===== config.mk =====
export PLATFORM = asap7
export DESIGN_NAME = nand_stim_check
export DESIGN_NICKNAME = d
export VERILOG_FILES = /design/src/rtl/nand_stim_check.sv
export SDC_FILE = /design/constraint.sdc
export NUM_CORES = 1
export LEC_CHECK = 0
export BUFFER_PORTS_ARGS = -buffer_cell BUFx2_ASAP7_75t_R
export CELL_PAD_IN_SITES_DETAIL_PLACEMENT = 0
export CELL_PAD_IN_SITES_GLOBAL_PLACEMENT = 1
export CORE_MARGIN = 1.2
export CORE_UTILIZATION = 49
export CORNER = TC
export CTS_BUF_LIST = BUFx16f_ASAP7_75t_R
export CTS_CLUSTER_DIAMETER = 20
export DETAILED_ROUTE_END_ITERATION = 8
export PLACE_DENSITY_LB_ADDON = 0.05
export SYNTH_ARGS = -nofsm -noshare
export SYNTH_HDL_FRONTEND = slang
export SYNTH_SLANG_ARGS = --single-unit

===== constraint.sdc =====
# times in ps, capacitances in fF
create_clock -name clk -period 434 [get_ports clk]
set_input_delay 86.8 -clock clk [delete_from_list [all_inputs] [get_ports clk]]
set_output_delay 86.8 -clock clk [all_outputs]
set_load 1 [all_outputs]

===== src/rtl/nand_stim_check.sv =====
// Truth-table stimulus generator and checker for a single NAND stage.
// Drives {B,A} = 00..11 for NUM_PASSES passes and counts response mismatches.
module nand_stim_check #(
  parameter int SETTLE     = 1,
  parameter int NUM_PASSES = 4
) (
  input  logic       clk,
  input  logic       rst_n,
  input  logic       start,
  input  logic       Nand_in,
  output logic       A,
  output logic       B,
  output logic       busy,
  output logic       done,
  output logic       pass,
  output logic [7:0] err_count,
  output logic [1:0] vec_idx
);

  typedef enum logic [1:0] {
    IDLE,
    HOLD,
    SAMPLE,
    DONE
  } state_t;

  localparam logic [3:0] HOLD_INIT =
    (SETTLE == 0) ? 4'd0 : 4'(SETTLE - 1);
  localparam logic [7:0] LAST_PASS = 8'(NUM_PASSES - 1);
  localparam state_t     FIRST     = (SETTLE == 0) ? SAMPLE : HOLD;

  state_t     state_q, state_d;
  logic [1:0] vec_q, vec_d;
  logic [3:0] cnt_q, cnt_d;
  logic [7:0] pcnt_q, pcnt_d;
  logic [7:0] err_q, err_d;
  logic       busy_q, busy_d;
  logic       done_q, done_d;
  logic       pass_q, pass_d;
  logic       expect_q;
  logic       mismatch;

  assign expect_q = ~(vec_q[0] & vec_q[1]);
  assign mismatch = (Nand_in != expect_q);

  always_comb begin
    state_d = state_q;
    vec_d   = vec_q;
    cnt_d   = cnt_q;
    pcnt_d  = pcnt_q;
    err_d   = err_q;
    busy_d  = busy_q;
    done_d  = 1'b0;
    pass_d  = pass_q;
    unique case (state_q)
      IDLE: begin
        if (start) begin
          state_d = FIRST;
          vec_d   = 2'd0;
          cnt_d   = HOLD_INIT;
          pcnt_d  = 8'd0;
          err_d   = 8'd0;
          pass_d  = 1'b0;
          busy_d  = 1'b1;
        end
      end
      HOLD: begin
        if (cnt_q == 4'd0) state_d = SAMPLE;
        else cnt_d = cnt_q - 4'd1;
      end
      SAMPLE: begin
        if (mismatch && err_q != 8'hFF) err_d = err_q + 8'd1;
        if (vec_q == 2'd3 && pcnt_q == LAST_PASS) begin
          state_d = DONE;
          vec_d   = 2'd0;
          busy_d  = 1'b0;
          done_d  = 1'b1;
          pass_d  = (err_q == 8'd0) && !mismatch;
        end else begin
          state_d = FIRST;
          vec_d   = vec_q + 2'd1;
          cnt_d   = HOLD_INIT;
          if (vec_q == 2'd3) pcnt_d = pcnt_q + 8'd1;
        end
      end
      DONE: state_d = IDLE;
      default: state_d = IDLE;
    endcase
  end

  always_ff @(posedge clk) begin
    if (!rst_n) begin
      state_q <= IDLE;
      vec_q   <= 2'd0;
      cnt_q   <= 4'd0;
      pcnt_q  <= 8'd0;
      err_q   <= 8'd0;
      busy_q  <= 1'b0;
      done_q  <= 1'b0;
      pass_q  <= 1'b0;
    end else begin
      state_q <= state_d;
      vec_q   <= vec_d;
      cnt_q   <= cnt_d;
      pcnt_q  <= pcnt_d;
      err_q   <= err_d;
      busy_q  <= busy_d;
      done_q  <= done_d;
      pass_q  <= pass_d;
    end
  end

  assign A         = vec_q[0];
  assign B         = vec_q[1];
  assign vec_idx   = vec_q;
  assign busy      = busy_q;
  assign done      = done_q;
  assign pass      = pass_q;
  assign err_count = err_q;

endmodule


==> key figures, run 1 <==
Floorplan
  – Cell Rows: 24
  – Die area: 83.3 um^2
  – Initial core utilization: 0.515
  – Ports: 19
  – Die X: between 9 and 10 um
  – Core Area: 43.0 um^2
  – Die height: 9.13 um

Clocking
  – Post-CTS Resized: 0
  – H-tree depth: 1
  – CTS root buffer: BUFx16f
  – Clk slew on worst S/H paths: 12 ps
  – CTS tree: done
  – Post-CTS Setup Inserts: 0
  – Inserted Clock Buffers: 3
  – Clk buf depth: 2
  – Worst-Skew Late Latency: 37 ps
  – CTS Sinks: 27
  – Hold_buf cts: 0

Detailed routing
  – Vias per cell: 6.95
  – Vias: about 1,700
  – DRT Wirelength: 414 um
  – DR pass1 iterations: 2
  – Routed Antenna Nets: 0
  – DRT iter0 DRCs: 14
  – DR WL/cell: 1.71 um
  – Residual DRC: 0

Min path
  – Worst hold path type: reg -> reg
  – Hold path depth: 1

Cells and area
  – Antenna fix cells: 0
  – Final Non-Filler Cells: 242
  – Most frequent cells in the layout: 27 x DFFHQNx1, 25 x INVx1, 18 x BUFx2, 12 x AND2x2, 11 x NOR2x1
  – Commonest non-fill, non-tap cell in the layout: DFFHQNx1
  – Final nets: roughly 200
  – Area Growth Syn to Fin: 13.3%
  – Ratio of cells with drive above 1 in the final layout: 0.278
  – Fillers: 235

GRT
  – Largest net degree at the start of global routing: 25
  – Global-route wire length before repair: roughly 690 um
  – Congestion Overflow GR: 0
  – Vias in the first global route: about 1,500
  – GRT Util Overall: 0.0612

Critical path
  – Reg2reg path depth: 5
  – Crit start category: register
  – Worst setup EP type: register
  – Worst Path Arrival: 323 ps
  – Crit path max fanout: 7
  – Required time of the critical path: 459 ps
  – Crit path kind: reg -> reg

Timing
  – Final critical-path required period: a little under 300 ps
  – Slew margin rel.: 0.707
  – Worst-Margin Slew: 93.8 ps
  – Fmax: 3360 MHz
  – Fin. Hold Viols: 0
  – Setup TNS: 0 ps
  – Final Setup Violations: 0
  – Unrepaired setup endpoints after global routing: false
  – Final Slew Violations: 0
  – Final Cycle Share: 0.686
  – Clock skew: 1.89 ps

Logic synthesis
  – Average size of a mapped cell: ~0.12 um^2
  – FF+latch count, synth: 27
  – Sequential share of the synthesized area: 0.355
  – Syn Nets: 186
  – Synth cell types: 32
  – Asr flop ratio synth: 0
  – Yosys warning total: 1
  – Mapped cell area: 22.2 um^2
  – Post-Syn Instances: 182
  – Top_reg_cell synth: DFFHQNx1

Job
  – Max-cap viol count: 0

Pwr
  – VDD IR max: 2.03 mV
  – Pleak: around 23 nW
  – P per Cell Area: a little under 7000 mW/mm^2

Placed design
  – Number of port buffers: 18
  – Placed insts: ~240
  – Gpl congestion: 0.504
  – DP Wirelength: 306 um

Outcome
  – Status: completed
==> stage by stage <==
stage / worst slack, ps / utilization / area (um^2) / hold slack, ps / power [mW]
6_report: 136 / 0.584 / 25.1 / 55.2 / 0.172
5_1_grt: 128 / 0.584 / 25.1 / 57.9 / 0.175
4_1_cts: 139 / 0.584 / 25.1 / 55.6 / 0.172
3_5_place_dp: 132 / 0.561 / 24.1 / 55.1 / 0.0988
3_3_place_gp: 134 / 0.561 / 24.1 / 55.0 / 0.0985
2_1_floorplan: 149 / - / 22.2 / 53.0 / 0.0967
==> sequential cells by signal, indices dropped and copies added (netlist names) <==
register	flops
pass	1
cnt_q	4
state_q	2
done	1
vec_idx	2
pcnt_q	8
err_count	8
busy	1
==> report_power, final <==
part | leakage (nW) | switching, mW | internal [mW]
registers | 5.93 | 0.00203 | 0.0761
logic | 15.6 | 0.0110 | 0.00775
clock network | 1.56 | 0.0262 | 0.0484
total | 23.0 | 0.0393 | 0.132
==> cell type report <==
cell class / count / area (um^2) / area share
Clock buffer: 3 / 0.962 / 0.0383
Clock inverter: 1 / 0.0437 / 0.00174
Inverter: 25 / 1.11 / 0.0441
Multi-Input combinational cell: 120 / 12.4 / 0.495
Sequential cell: 27 / 7.87 / 0.313
Tap cell: 48 / 1.40 / 0.0557
Timing Repair Buffer: 18 / 1.31 / 0.0522
==> critical path, cell delays in order (launching register included) <==
cell	delay, ps
DFFHQNx1	71
OR5x1	66
OR4x1	54
NAND3x2	31
AO32x1	32
AO33x2	30
==> cells in the mapped netlist (2+ instances only) <==
cell type	count	area share
AND2x2	12	0.047
OA21x2	6	0.028
AO22x1	2	0.012
BUFx3	2	0.0079
NAND2x1	10	0.039
OR3x1	8	0.032
NOR2x1	11	0.043
DFFHQNx1	27	0.36
OAI21x1	7	0.037
OA211x2	3	0.016
AO32x1	10	0.053
AND3x1	7	0.028
AOI21x1	3	0.016
AO21x1	9	0.036
OR4x1	3	0.014
AND5x1	4	0.021
AO221x1	2	0.013
OR2x2	5	0.020
OR5x1	2	0.011
INVx1	24	0.047
BUFx2	8	0.026
AND4x1	7	0.032
==> path summary, 6_finish.rpt <==
| path | start | endpoint | slack (ps) |
|---|---|---|---|
| setup / recovery | err_count[1] | err_count[5] | 136 |
| hold / removal | pcnt_q[7] | pcnt_q[7] | 55 |
| setup reg to reg | err_count[1] | err_count[5] | 136 |
| hold reg to reg | pcnt_q[7] | pcnt_q[7] | 55 |
==> kinds of logic after synthesis <==
group           Yosys count  synth area share
compound gates           45             0.229
buf+inv                  35            0.0842
flops                    27             0.355
simple gates             74             0.325
xor+xnor                  1           0.00723
==> per-layer routing <==
metal	routed length, um	global-route usage	up-vias
M6	0	0	0
M3	193	0.113	86
M7	0	0	-
M5	6	0.0148	0
M2	181	0.149	914
M1	-	-	670
M4	32	0.0205	12
No activity file was read; power rests on OpenSTA's default activity.
==> inputs of run 2 (changes only) <==
--- a/config.mk
+++ b/config.mk
@@ -9,7 +9,7 @@
 export CELL_PAD_IN_SITES_DETAIL_PLACEMENT = 0
 export CELL_PAD_IN_SITES_GLOBAL_PLACEMENT = 1
 export CORE_MARGIN = 1.2
-export CORE_UTILIZATION = 49
+export CORE_UTILIZATION = 46
 export CORNER = TC
 export CTS_BUF_LIST = BUFx16f_ASAP7_75t_R
 export CTS_CLUSTER_DIAMETER = 20
==> constraint.sdc (replaced) <==
# times in ps, capacitances in fF
create_clock -name clk -period 300 [get_ports clk]
set_input_delay 60 -clock clk [delete_from_list [all_inputs] [get_ports clk]]
set_output_delay 60 -clock clk [all_outputs]
set_load 1 [all_outputs]
==> key figures, run 2 (synthesis gave the netlist of run 1 again) <==
Critical path
  – Reg2reg path depth: 6 (+1)
  – R2R Path End: pcnt_q[0]
  – Worst setup EP type: register
  – Worst Path Arrival: 292 ps (-31 ps)
  – Crit path kind: reg -> reg
  – Crit start category: register
  – Reg2reg start: state_q[1]
  – Worst setup path start: state_q[1]
  – Crit path max fanout: 8 (+1)
  – Required time of the critical path: 325 ps (-134 ps)
  – Flop2flop setup slack: 34 ps (-103 ps)

Timing
  – Final Slew Violations: 0 (unchanged)
  – Unrepaired setup endpoints after global routing: false
  – Final critical-path required period: 266 ps (-31.1 ps)
  – Hold Worst Slack: 55.0 ps (-0.252 ps)
  – Slew margin rel.: 0.701 (-0.00620)
  – Worst-Margin Slew: 95.8 ps (+1.98 ps)
  – Final Cycle Share: 0.888 (+0.202)
  – Final Setup Violations: 0 (unchanged)
  – Fmax: 3750 MHz (+12%)
  – Clock skew: 1.80 ps (-0.0945 ps)
  – Setup TNS: 0 ps (unchanged)
  – Fin. Hold Viols: 0 (unchanged)

Placed design
  – DP Wirelength: 336 um (+9.8%)
  – Number of port buffers: 18 (unchanged)
  – Placed cell areas: 25.0 um^2 (+3.5%)
  – Gpl congestion: 0.562 (+11%)

Detailed routing
  – Vias per cell: 6.86 (-1.3%)
  – DRT Wirelength: 439 um (+6.0%)
  – Vias: 1,735 (+3.2%)
  – M3 wire length: 208 um (+7.8%)
  – DRT iter0 DRCs: 38 (+24)
  – DR pass1 iterations: 3 (+1)
  – Residual DRC: 0 (unchanged)
  – M2 WL: 180 um (-0.55%)
  – Routed Antenna Nets: 0 (unchanged)
  – DR WL/cell: 1.74 um (+1.4%)
  – M4 wire len: 38 um (+19%)

GRT
  – Largest net degree at the start of global routing: 18 (-28%)
  – Vias in the first global route: 1,662 (+9.6%)
  – Global-route wire length before repair: 742 um (+7.2%)
  – GRT Util Overall: 0.0642 (+0.00300)
  – Congestion Overflow GR: 0 (unchanged)

Clocking
  – H-tree depth: 1 (unchanged)
  – Worst-Skew Late Latency: 38 ps (about the same)
  – CTS root buffer: BUFx16f
  – Inserted Clock Buffers: 3 (unchanged)
  – Clk buf depth: 2 (unchanged)
  – Hold_buf cts: 0 (unchanged)
  – Post-CTS Setup Inserts: 0 (unchanged)
  – CTS Sinks: 27 (unchanged)
  – Clk slew on worst S/H paths: 12 ps (about the same)
  – Post-CTS Resized: 0 (unchanged)
  – CTS tree: done

Cells and area
  – Fillers: 257 (+9.4%)
  – Commonest non-fill, non-tap cell in the layout: DFFHQNx1
  – Final Cell Area: 26.0 um^2 (+3.4%)
  – Area Growth Syn to Fin: 17.2%
  – Register Area: 7.87 um^2 (unchanged)
  – Ratio of cells with drive above 1 in the final layout: 0.310 (+0.0320)
  – Final nets: 208 (+4.5%)
  – Most frequent cells in the layout: 27 x DFFHQNx1, 25 x INVx1, 18 x BUFx2, 12 x AND2x2, 11 x NOR2x1
  – Post-layout util: 0.561 (-0.0228)
  – Multi-input gate area: 12.4 um^2 (unchanged)
  – Antenna fix cells: 0 (unchanged)

Pwr
  – Pleak: 24.6 nW (+6.8%)
  – P per Cell Area: 9640 mW/mm^2 (+41%)
  – VDD IR max: 3.00 mV (+48%)

Floorplan
  – Die X: 9.34 um (+2.4%)
  – Core Area: 46.3 um^2 (+7.6%)
  – Die height: 9.34 um (+2.4%)
  – Cell Rows: 25 (+4.2%)
  – Ports: 19 (unchanged)
  – Die area: 87.3 um^2 (+4.8%)
  – Initial core utilization: 0.479 (-0.0362)

Min path
  – Hold path depth: 1 (unchanged)
  – Hold path start: pcnt_q[7]
  – Worst Hold Path EP: pcnt_q[7]
  – Worst hold path type: reg -> reg

Outcome
  – Status: completed

Job
  – Max-cap viol count: 0 (unchanged)
run 2: power by group:
group	switching [mW]	total (mW)	internal, mW	leakage [nW]
sequential	0.00183	0.112	0.110	5.93
clock	0.0387	0.109	0.0701	1.56
combinational	0.0173	0.0299	0.0125	17.1
total	0.0578	0.251	0.193	24.6
run 2: cell type report:
type	count	area share
clock buffers	3	0.0370
clock inverters	1	0.00168
inverters	25	0.0426
multi-input cells	120	0.479
flip-flops and latches	27	0.303
well taps	50	0.0561
repair buffers	27	0.0808
run 2: how the worst max path moves through the flow:
stage                         to  slack [ps]  cells after the start
finish                 pcnt_q[0]          34                      6
detailed placement     pcnt_q[0]          29                      6
global route           pcnt_q[3]          24                      6
global placement    err_count[5]          32                      5
floorplan           err_count[5]          15                      5
CTS                    pcnt_q[0]          33                      6
run 2: worst max-delay path: stages (launching register included):
cell and delay (ps):
DFFHQNx1 68, OR3x1 36, AO21x1 28, AO21x1 45, BUFx3 34, OR3x1 32
AOI21x1 12
run 2: per-layer routing:
| metal | vias up | GRT usage | part of all wire |
|---|---|---|---|
| M2 | 933 | 0.146 | 0.41 |
| M1 | 688 | - | - |
| M3 | 99 | 0.127 | 0.47 |
| M7 | - | 0 | 0 |
| M6 | 0 | 0 | 0 |
| M5 | 0 | 0.0180 | 0.027 |
| M4 | 15 | 0.0200 | 0.087 |
run 2: through the flow:
stage	std cells	setup WS [ps]	power [mW]
floorplan	182	14.9	0.140
global placement	249	32.3	0.144
detailed placement	249	28.8	0.145
CTS	253	33.5	0.252
global route	253	23.8	0.257
finish	253	33.6	0.251
==> inputs of run 3 (changes only) <==
--- a/config.mk
+++ b/config.mk
@@ -9,9 +9,9 @@
 export CELL_PAD_IN_SITES_DETAIL_PLACEMENT = 0
 export CELL_PAD_IN_SITES_GLOBAL_PLACEMENT = 1
 export CORE_MARGIN = 1.2
-export CORE_UTILIZATION = 46
+export CORE_UTILIZATION = 47
 export CORNER = TC
-export CTS_BUF_LIST = BUFx16f_ASAP7_75t_R
+export CTS_BUF_LIST = BUFx2_ASAP7_75t_R
 export CTS_CLUSTER_DIAMETER = 20
 export DETAILED_ROUTE_END_ITERATION = 8
 export PLACE_DENSITY_LB_ADDON = 0.05
==> key figures, run 3 (synthesis gave the netlist of run 1 again) <==
Outcome
  – Status: completed

Placed design
  – Placed cell areas: 24.9 um^2 (-0.23%)
  – Placed insts: 247 (-0.80%)
  – Gpl congestion: 0.545 (-2.9%)
  – DP Wirelength: 318 um (-5.2%)
  – Dpl ws: 26.0 ps (-2.79 ps)
  – Number of port buffers: 18 (unchanged)

Cells and area
  – Register Area: 7.87 um^2 (unchanged)
  – Commonest non-fill, non-tap cell in the layout: DFFHQNx1
  – Final nets: 208 (unchanged)
  – Ratio of cells with drive above 1 in the final layout: 0.315 (+0.00493)
  – Final Cell Area: 25.2 um^2 (-3.0%)
  – Area Growth Syn to Fin: 13.6%
  – Antenna fix cells: 0 (unchanged)
  – Most frequent cells in the layout: 27 x DFFHQNx1, 24 x INVx1, 21 x BUFx2, 12 x AND2x2, 11 x NOR2x1
  – Multi-input gate area: 12.4 um^2 (unchanged)
  – Post-layout util: 0.571 (+0.0102)
  – Final Non-Filler Cells: 251 (-0.79%)
  – Fillers: 258 (+0.39%)

Floorplan
  – Cell Rows: 24 (-4.0%)
  – Die X: 9.27 um (-0.79%)
  – Ports: 19 (unchanged)
  – Die height: 9.27 um (-0.79%)
  – Initial core utilization: 0.503 (+0.0239)
  – Die area: 85.9 um^2 (-1.6%)
  – Core Area: 44.1 um^2 (-4.8%)

Timing
  – Clock skew: 7.51 ps (+5.72 ps)
  – Unrepaired setup endpoints after global routing: false
  – Final Slew Violations: 0 (unchanged)
  – Final Setup Violations: 0 (unchanged)
  – Fmax: 3600 MHz (-4.2%)
  – Hold Worst Slack: 36.6 ps (-18.4 ps)
  – Final Cycle Share: 0.927 (+0.0388)
  – Setup WS post-layout: 22.0 ps (-11.6 ps)
  – Final critical-path required period: 278 ps (+11.6 ps)
  – Slew margin rel.: 0.696 (-0.00503)
  – Worst-Margin Slew: 97.4 ps (+1.61 ps)
  – Fin. Hold Viols: 0 (unchanged)
  – Setup TNS: 0 ps (unchanged)

Critical path
  – CP max-delay cell: DFFHQNx1
  – Crit start category: register
  – Crit path kind: reg -> reg
  – Slowest cell delay on critical path: 74 ps (+7 ps)
  – Crit-path cells: OR3x1 -> AO21x1 -> AO21x1 -> BUFx3 -> OAI21x1 -> AND4x1
  – Worst setup EP type: register
  – Worst Path Arrival: 316 ps (+24 ps)
  – Reg2reg path depth: 6 (unchanged)
  – Crit path max fanout: 10 (+2)
  – Crit path top cell by count: AO21x1
  – Required time of the critical path: 338 ps (+13 ps)

Detailed routing
  – Residual DRC: 0 (unchanged)
  – M3 wire length: 205 um (-1.4%)
  – Vias: 1,689 (-2.7%)
  – M4 wire len: 36 um (-5.3%)
  – Routed Antenna Nets: 0 (unchanged)
  – Vias per cell: 6.73 (-1.9%)
  – M2 WL: 166 um (-7.8%)
  – DRT iter0 DRCs: 14 (-63%)
  – DRT Wirelength: 422 um (-3.9%)
  – DR WL/cell: 1.68 um (-3.1%)
  – DR pass1 iterations: 4 (+1)
  – Max layer used: M5

Clocking
  – CTS Sinks: 27 (unchanged)
  – Clk slew on worst S/H paths: 50 ps (+38 ps)
  – Clk buf depth: 2 (unchanged)
  – H-tree depth: 1 (unchanged)
  – Inserted Clock Buffers: 3 (unchanged)
  – Hold_buf cts: 0 (unchanged)
  – CTS root buffer: BUFx2
  – Post-CTS Setup Inserts: 0 (unchanged)
  – Worst-Skew Late Latency: 54 ps (+16 ps)
  – CTS tree: done
  – Post-CTS Resized: 0 (unchanged)

Min path
  – Worst hold path type: in -> reg
  – Hold path depth: 3 (+2)

GRT
  – Largest net degree at the start of global routing: 23 (+5)
  – Global-route wire length before repair: 683 um (-8.0%)
  – Congestion Overflow GR: 0 (unchanged)
  – Vias in the first global route: 1,534 (-7.7%)
  – GRT Util Overall: 0.0601 (-0.00405)

Pwr
  – Pleak: 23.3 nW (-5.3%)
  – P per Cell Area: 7280 mW/mm^2 (-24%)
  – VDD IR max: 2.14 mV (-28%)
  – Total chip power: 0.184 mW (-27%)

Job
  – Max-cap viol count: 0 (unchanged)
==> run 3: cell count changes in the layout (fill, tap and decap cells not counted) <==
cell / change
BUFx2: +3
BUFx16f: -3
INVx1: -1
INVx2: +1
==> run 3: worst max-delay path, delay by kind of cell (launching register included) <==
family	cells	cell delay, ps
flops	1	74
compound gates	3	88
buf+inv	1	33
simple gates	2	67
==> run 3: where the power goes <==
| group | total, mW | switching, mW | leakage [nW] | internal, mW |
|---|---|---|---|---|
| Sequential | 0.110 | 0.00177 | 5.93 | 0.108 |
| Combinational | 0.0298 | 0.0172 | 17.1 | 0.0125 |
| Clock | 0.0442 | 0.0328 | 0.256 | 0.0114 |
==> run 3: final cells by class <==
cell class,instances,area share
flip-flops and latches,27,0.313
repair buffers,27,0.0833
clock inverters,1,0.00231
clock buffers,3,0.00868
inverters,25,0.0440
multi-input cells,120,0.494
well taps,48,0.0556
==> run 3: layer usage <==
| metal | vias to the layer above | global-route usage |
|---|---|---|
| M7 | - | 0 |
| M6 | 0 | 0 |
| M5 | 0 | 0.0132 |
| M4 | 17 | 0.0249 |
| M3 | 93 | 0.124 |
| M2 | 891 | 0.128 |
| M1 | 688 | - |
==> run 3: final timing paths <==
| path | startpoint | end | slack (ps) |
|---|---|---|---|
| max | state_q[1] | pcnt_q[3] | 22 |
| min | rst_n | err_count[6] | 37 |
| max reg2reg | state_q[1] | pcnt_q[3] | 22 |
| min reg2reg | pcnt_q[7] | pcnt_q[7] | 53 |
